File: src/rtl/muldiv_pkg.sv
// Shared opcodes, FSM state encoding and iteration count for the multiply/divide controller.
// MULDIV_SIGNED_EN enables the signed DIV opcode and its FIX state.
package muldiv_pkg;

    localparam logic [5:0] OP_MULTU = 6'h13;
    localparam logic [5:0] OP_DIVU  = 6'h14;
    localparam logic [5:0] OP_DIV   = 6'h15;

    localparam logic [2:0] S_IDLE = 3'd0;
    localparam logic [2:0] S_MUL  = 3'd1;
    localparam logic [2:0] S_DIV  = 3'd2;
`ifdef MULDIV_SIGNED_EN
    localparam logic [2:0] S_FIX  = 3'd3;
    localparam bit         SIGNED_EN = 1'b1;
`else
    localparam bit         SIGNED_EN = 1'b0;
`endif
    localparam logic [2:0] S_DONE = 3'd4;

    localparam int DIV_CYCLES = 32;

    function automatic logic op_valid(input logic [5:0] op);
        return (op == OP_MULTU) || (op == OP_DIVU) || (SIGNED_EN && (op == OP_DIV));
    endfunction

endpackage

File: src/rtl/divu_core.sv
// Restoring radix-2 unsigned divider datapath: one quotient bit per step, MSB first.
// The result ports show the post-step value while stepping so the last step can be captured directly.
module divu_core
    import muldiv_pkg::*;
(
    input  logic        clk,
    input  logic        rst_n,
    input  logic        load,
    input  logic        step,
    input  logic [31:0] dividend,
    input  logic [31:0] divisor,
    output logic [31:0] rem,
    output logic [31:0] quot,
    output logic        last
);

    logic [31:0] rem_q, rem_d;
    logic [31:0] quot_q, quot_d;
    logic [31:0] div_q, div_d;
    logic [4:0]  cnt_q, cnt_d;

    logic [32:0] shifted;
    logic [32:0] diff;
    logic [31:0] rem_step;
    logic [31:0] quot_step;

    always_comb begin
        shifted   = {rem_q, quot_q[31]};
        diff      = shifted - {1'b0, div_q};
        // A borrow out of bit 32 means the trial subtraction failed: restore.
        rem_step  = diff[32] ? shifted[31:0] : diff[31:0];
        quot_step = {quot_q[30:0], ~diff[32]};
    end

    always_comb begin
        // NOTE: every target gets a default first so no path can infer a latch.
        rem_d  = rem_q;
        quot_d = quot_q;
        div_d  = div_q;
        cnt_d  = cnt_q;
        if (load) begin
            rem_d  = '0;
            quot_d = dividend;
            div_d  = divisor;
            cnt_d  = '0;
        end else if (step) begin
            rem_d  = rem_step;
            quot_d = quot_step;
            cnt_d  = cnt_q + 5'd1;
        end
    end

    always_ff @(posedge clk or negedge rst_n) begin
        // NOTE: state uses non-blocking assignments so all flops update from pre-edge values.
        if (!rst_n) begin
            rem_q  <= '0;
            quot_q <= '0;
            div_q  <= '0;
            cnt_q  <= '0;
        end else begin
            rem_q  <= rem_d;
            quot_q <= quot_d;
            div_q  <= div_d;
            cnt_q  <= cnt_d;
        end
    end

    assign rem  = step ? rem_step : rem_q;
    assign quot = step ? quot_step : quot_q;
    assign last = (cnt_q == 5'(DIV_CYCLES - 1));

endmodule

File: src/rtl/muldiv_ctrl.sv
// Multi-cycle MULTU/DIVU/DIV controller producing HI/LO; hi/lo only change on entry to DONE.
// MULDIV_SIGNED_EN adds signed DIV (magnitude division plus a one-cycle FIX sign correction).
module muldiv_ctrl
    import muldiv_pkg::*;
(
    input  logic        clk,
    input  logic        rst_n,
    input  logic [5:0]  ctrl,
    input  logic        start,
    input  logic [31:0] a,
    input  logic [31:0] b,
    input  logic        abort,
    output logic [31:0] hi,
    output logic [31:0] lo,
    output logic        busy,
    output logic        done
);

    logic [2:0]  state_q, state_d;
    logic [31:0] a_q, a_d;
    logic [31:0] b_q, b_d;
    logic [31:0] hi_q, hi_d;
    logic [31:0] lo_q, lo_d;

    logic [63:0] product;
    logic [31:0] a_mag, b_mag;
    logic [31:0] core_rem, core_quot;
    logic        core_load, core_step, core_last;

    assign product = {32'd0, a_q} * {32'd0, b_q};

`ifdef MULDIV_SIGNED_EN
    logic [5:0] ctrl_q, ctrl_d;
    logic       signed_op;

    assign signed_op = (ctrl == OP_DIV);
    assign a_mag     = (signed_op && a[31]) ? -a : a;
    assign b_mag     = (signed_op && b[31]) ? -b : b;
`else
    assign a_mag = a;
    assign b_mag = b;
`endif

    assign core_step = (state_q == S_DIV);

    divu_core u_divu_core (
        .clk      (clk),
        .rst_n    (rst_n),
        .load     (core_load),
        .step     (core_step),
        .dividend (a_mag),
        .divisor  (b_mag),
        .rem      (core_rem),
        .quot     (core_quot),
        .last     (core_last)
    );

    always_comb begin
        state_d   = state_q;
        a_d       = a_q;
        b_d       = b_q;
        hi_d      = hi_q;
        lo_d      = lo_q;
        core_load = 1'b0;
`ifdef MULDIV_SIGNED_EN
        ctrl_d    = ctrl_q;
`endif
        case (state_q)
            S_IDLE: begin
                if (start && op_valid(ctrl)) begin
                    a_d = a;
                    b_d = b;
`ifdef MULDIV_SIGNED_EN
                    ctrl_d = ctrl;
`endif
                    if (ctrl == OP_MULTU) begin
                        state_d = S_MUL;
                    end else if (b == '0) begin
                        state_d = S_DONE;
                        hi_d    = a;
                        lo_d    = '1;
                    end else begin
                        state_d   = S_DIV;
                        core_load = 1'b1;
                    end
                end
            end
            S_MUL: begin
                if (abort) begin
                    state_d = S_IDLE;
                end else begin
                    state_d      = S_DONE;
                    {hi_d, lo_d} = product;
                end
            end
            S_DIV: begin
                if (abort) begin
                    state_d = S_IDLE;
                end else if (core_last) begin
`ifdef MULDIV_SIGNED_EN
                    if (ctrl_q == OP_DIV) begin
                        state_d = S_FIX;
                    end else begin
                        state_d = S_DONE;
                        hi_d    = core_rem;
                        lo_d    = core_quot;
                    end
`else
                    state_d = S_DONE;
                    hi_d    = core_rem;
                    lo_d    = core_quot;
`endif
                end
            end
`ifdef MULDIV_SIGNED_EN
            S_FIX: begin
                if (abort) begin
                    state_d = S_IDLE;
                end else begin
                    state_d = S_DONE;
                    lo_d    = (a_q[31] ^ b_q[31]) ? -core_quot : core_quot;
                    hi_d    = a_q[31] ? -core_rem : core_rem;
                end
            end
`endif
            S_DONE:  state_d = S_IDLE;
            default: state_d = S_IDLE;
        endcase
    end

    always_ff @(posedge clk or negedge rst_n) begin
        if (!rst_n) begin
            state_q <= S_IDLE;
            a_q     <= '0;
            b_q     <= '0;
            hi_q    <= '0;
            lo_q    <= '0;
`ifdef MULDIV_SIGNED_EN
            ctrl_q  <= '0;
`endif
        end else begin
            state_q <= state_d;
            a_q     <= a_d;
            b_q     <= b_d;
            hi_q    <= hi_d;
            lo_q    <= lo_d;
`ifdef MULDIV_SIGNED_EN
            ctrl_q  <= ctrl_d;
`endif
        end
    end

    assign hi   = hi_q;
    assign lo   = lo_q;
    assign busy = (state_q != S_IDLE);
    assign done = (state_q == S_DONE);

endmodule

File: config.mk
export PLATFORM = ihp-sg13g2
export DESIGN_NAME = muldiv_ctrl
export DESIGN_NICKNAME = d
export VERILOG_FILES = /design/src/rtl/muldiv_pkg.sv /design/src/rtl/divu_core.sv /design/src/rtl/muldiv_ctrl.sv
export SDC_FILE = /design/constraint.sdc
export NUM_CORES = 2
export LEC_CHECK = 0
export ABC_AREA = 1
export BUFFER_PORTS_ARGS = -buffer_cell sg13g2_buf_2
export CAP_MARGIN = 20
export CORE_ASPECT_RATIO = 0.7
export CORE_MARGIN = 20
export CORE_UTILIZATION = 67
export CTS_CLUSTER_DIAMETER = 60
export DETAILED_ROUTE_END_ITERATION = 10
export MAX_ROUTING_LAYER = Metal4
export PLACE_DENSITY = 0.84
export SLEW_MARGIN = 20
export SYNTH_ARGS = -nofsm -noshare
export SYNTH_HDL_FRONTEND = slang
export SYNTH_HIERARCHICAL = 1
export SYNTH_SLANG_ARGS = --single-unit
export TNS_END_PERCENT = 10
File: constraint.sdc
create_clock -name clk -period 5.2 [get_ports clk]
set_clock_uncertainty 0.05 [all_clocks]
set_input_delay 1.04 -clock clk [delete_from_list [all_inputs] [get_ports clk]]
set_output_delay 1.04 -clock clk [all_outputs]
set_load 0.01 [all_outputs]
==> flow_summary.json <==
{
  "drv_fanout": 0,
  "whs_ns": 0.246,
  "gp_congestion": 0.655,
  "drc_errors": 0,
  "synth_compound_area_share_pct": 13.6,
  "dp.cells": 8898,
  "numPortBuffers": 139,
  "outcome": "finished with violations",
  "drt_wl_total_um": 224000,
  "synth_comb_area_leader": "simple AND/OR/NAND/NOR gates",
  "pre_cts_ws_ns": -0.142,
  "multiInputGateArea_um2": 70900,
  "numClockSinks": 232,
  "finalCriticalPeriod_ns": 5.75,
  "cts_tree": "done",
  "slew_headroom_pct": 78.3,
  "die_h_um": 350,
  "design_area_um2": 98700,
  "die_area_um2": 169000,
  "regArea_um2": 11400,
  "n_tap_cell": 0,
  "drtIter0Drc": 3926,
  "tightest_slew_ns": 0.545,
  "rsz0062_at_grt": "true",
  "setup-tns-final_ns": -2.18,
  "drive_gt1_share_pct": 9.10,
  "worstReg2RegEnd": "lo[16]",
  "ant_nets": 0,
  "cp_common_cell": "buf_1",
  "slowest_delay_ns": 0.33,
  "clk_pin_slew_ns": 0.02,
  "numCtsBuffers": 44,
  "instances_no_fill": 9164,
  "yosys.area_share.xor_xnor_pct": 27.9,
  "synth.mux.area_fraction_pct": 1.60,
  "area_growth_syn_to_layout_pct": 7.17,
  "num-fill-cells": 6566,
  "required_ns": 5.28,
  "hold_viol": 0,
  "cp-end-kind": "register",
  "antenna_found_initial": 0,
  "crit_slowest_cell": "nand3b_1",
  "drt-vias-per-instance": 6.09,
  "ios": 140,
  "antennaDiodeCount": 0,
  "regToRegStartpoint": "b_q[13]",
  "drtPass1Iterations": 5,
  "grt-ovfl-total": 0,
  "dp_hpwl_um": 187000,
  "maxCapViolCount": 0,
  "vias": 55800,
  "synth_cell_types": 36,
  "syn_area_um2": 92100,
  "setup_viol_count_final": 14,
  "yosys.area_share.simple_pct": 33.6,
  "avgSynthCellArea_um2": 10.9,
  "violations": "setup timing",
  "powerDensity_nw_per_um2": 299,
  "start_util_pct": 67.9,
  "routedWlPerCell_um": 24.4,
  "mappedNetlistNets": 8557,
  "grt_pass1_vias": 51700,
  "seq_area_frac_synth_pct": 12.3,
  "power_leakage_uw": 2.89,
  "ys_ff_latch": 232,
  "path_class": "register to register",
  "grt_max_degree": 9,
  "rows": 81,
  "clk_latency_ns": 0.28,
  "setup_slack_ns": -0.545,
  "path_max_fanout": 8,
  "grt_usage_pct": 22.3,
  "final_net_count": 9218,
  "fmax_mhz": 174,
  "dpl_cell_area_um2": 94200,
  "startpoint": "b_q[13]",
  "core_um2": 136000,
  "r2r_slack_ns": -0.55,
  "reg2reg_depth": 49,
  "min_path_type": "register to register",
  "cts_hold_buffers": 0,
  "cp-start-kind": "register",
  "die_width_um": 483,
  "vdd_drop_max_mv": 26.2,
  "cts_buffer_depth": 3,
  "drv_slew": 0,
  "period_share_pct": 110,
  "cts-root-buf": "buf_16",
  "crit_end": "lo[16]",
  "grt_first_pass_wirelength_um": 335000,
  "yosysWarningCount": 4,
  "cp.arrival_ns": 5.83,
  "netlist_instances": 8483,
  "htreeDepth": 3
}
timing repair:
item | 4_1_cts | 5_1_grt
gates resized for setup | 33 | 106
endpoints found under the hold margin | 0 | 0
setup buffers | 53 | 149
setup endpoints to repair | 9 | 25
cloned | 0 | 0
pin swaps | 54 | 182
worst min path at each step:
| stage | cells past startpoint | endpoint | startpoint |
|---|---|---|---|
| floorplan | 2 | u_divu_core/div_q[20] | u_divu_core/div_q[20] |
| global placement | 2 | lo[9] | lo[9] |
| detailed placement | 2 | lo[7] | lo[7] |
| CTS | 2 | lo[7] | lo[7] |
| global route | 2 | lo[9] | lo[9] |
| finish | 2 | lo[9] | lo[9] |
logic make-up (layout without fill, tap and decap cells):
logic type	count (synthesis)	count (layout)
flops	232	232
simple gates	3797	3797
xor+xnor	1768	1768
compound gates	1245	1245
mux	81	81
buf+inv	1360	2041
synth_stat cells (all sizes together):
cell type / count / area [µm²]
xnor2: 741 / 10800
inv: 955 / 5250
and2: 227 / 2060
nand4: 15 / 163
nor2b: 209 / 1920
buf: 405 / 4870
nand3: 270 / 2450
nor2: 807 / 5990
or2: 11 / 102
nor4: 1 / 10.9
nand3b: 19 / 241
nand2b: 260 / 2410
dfrbpq: 232 / 11400
a22oi: 91 / 987
a221oi: 43 / 624
o21ai: 246 / 2230
nor3: 39 / 499
mux2: 81 / 1470
and3: 1 / 12.7
xor2: 1027 / 14900
nand2: 1938 / 15100
a21oi: 675 / 6310
a21o: 190 / 2410
per-layer routing:
metal   wire [µm]  up-vias  global-route usage, %
Metal4      20200        0                  0.870
Metal1          -    27700                      -
Metal2     103000    25200                   37.7
Metal5          0        -                      -
Metal3     101000     2947                   27.0
critical path: cells and delay by family, from the launching register on:
kind,cells,cell delay (ns)
buffers and inverters,29,2.27
xor gates and xnor gates,10,1.70
and+or+nand+nor,7,0.84
AOI/OAI and AO/OA,3,0.44
DFF,1,0.26
final cells by class:
type                    instances  area share [%]
repair buffers               1020            8.85
inverters                     955            5.33
multi-input cells            6891            71.8
flip-flops and latches        232            11.5
clock buffers                  53            2.39
clock inverters                13           0.105
power by group:
part,total (µW),internal [µW],switching [µW]
Clock,2160,1470,691
Sequential,3950,3460,484
Combinational,23400,9750,13700
state kept, by name (all words and copies together) (netlist names):
signal	flops
lo	32
u_divu_core/cnt_q	5
u_divu_core/rem_q	32
a_q	32
b_q	32
u_divu_core/quot_q	32
state_q	3
hi	32
u_divu_core/div_q	32
through the flow:
| step | total power, µW | util (%) |
|---|---|---|
| 6_report | 29500 | 72.8 |
| 5_1_grt | 31500 | 72.8 |
| 4_1_cts | 28300 | 71.6 |
| 3_5_place_dp | 25900 | 69.4 |
| 3_3_place_gp | 25000 | 69.4 |
| 2_1_floorplan | 21100 | - |
cells in the final DEF, fill, tap and decap left out:
| master | Yosys | final |
|---|---|---|
| a21o_1 | 190 | 190 |
| a21oi_1 | 641 | 624 |
| a21oi_2 | 34 | 51 |
| a221oi_1 | 43 | 43 |
| a22oi_1 | 91 | 91 |
| and2_1 | 227 | 226 |
| and2_2 | 0 | 1 |
| and3_1 | 1 | 1 |
| buf_1 | 216 | 733 |
| buf_16 | 22 | 53 |
| buf_2 | 94 | 219 |
| buf_4 | 30 | 24 |
| buf_8 | 43 | 44 |
| dfrbpq_1 | 232 | 212 |
| dfrbpq_2 | 0 | 20 |
| inv_1 | 938 | 937 |
| inv_2 | 11 | 21 |
| inv_4 | 6 | 10 |
| mux2_1 | 81 | 81 |
| nand2_1 | 1657 | 1633 |
| nand2_2 | 281 | 305 |
| nand2b_1 | 251 | 250 |
| nand2b_2 | 9 | 10 |
| nand3_1 | 270 | 270 |
| nand3b_1 | 19 | 19 |
| nand4_1 | 15 | 15 |
| nor2_1 | 770 | 766 |
| nor2_2 | 37 | 41 |
| nor2b_1 | 202 | 195 |
| nor2b_2 | 7 | 14 |
| nor3_1 | 19 | 19 |
| nor3_2 | 20 | 20 |
| nor4_1 | 1 | 1 |
| o21ai_1 | 246 | 246 |
| or2_1 | 10 | 10 |
| or2_2 | 1 | 1 |
| xnor2_1 | 741 | 741 |
| xor2_1 | 1027 | 1027 |
Note: power is estimated with default switching activity, not from simulation.
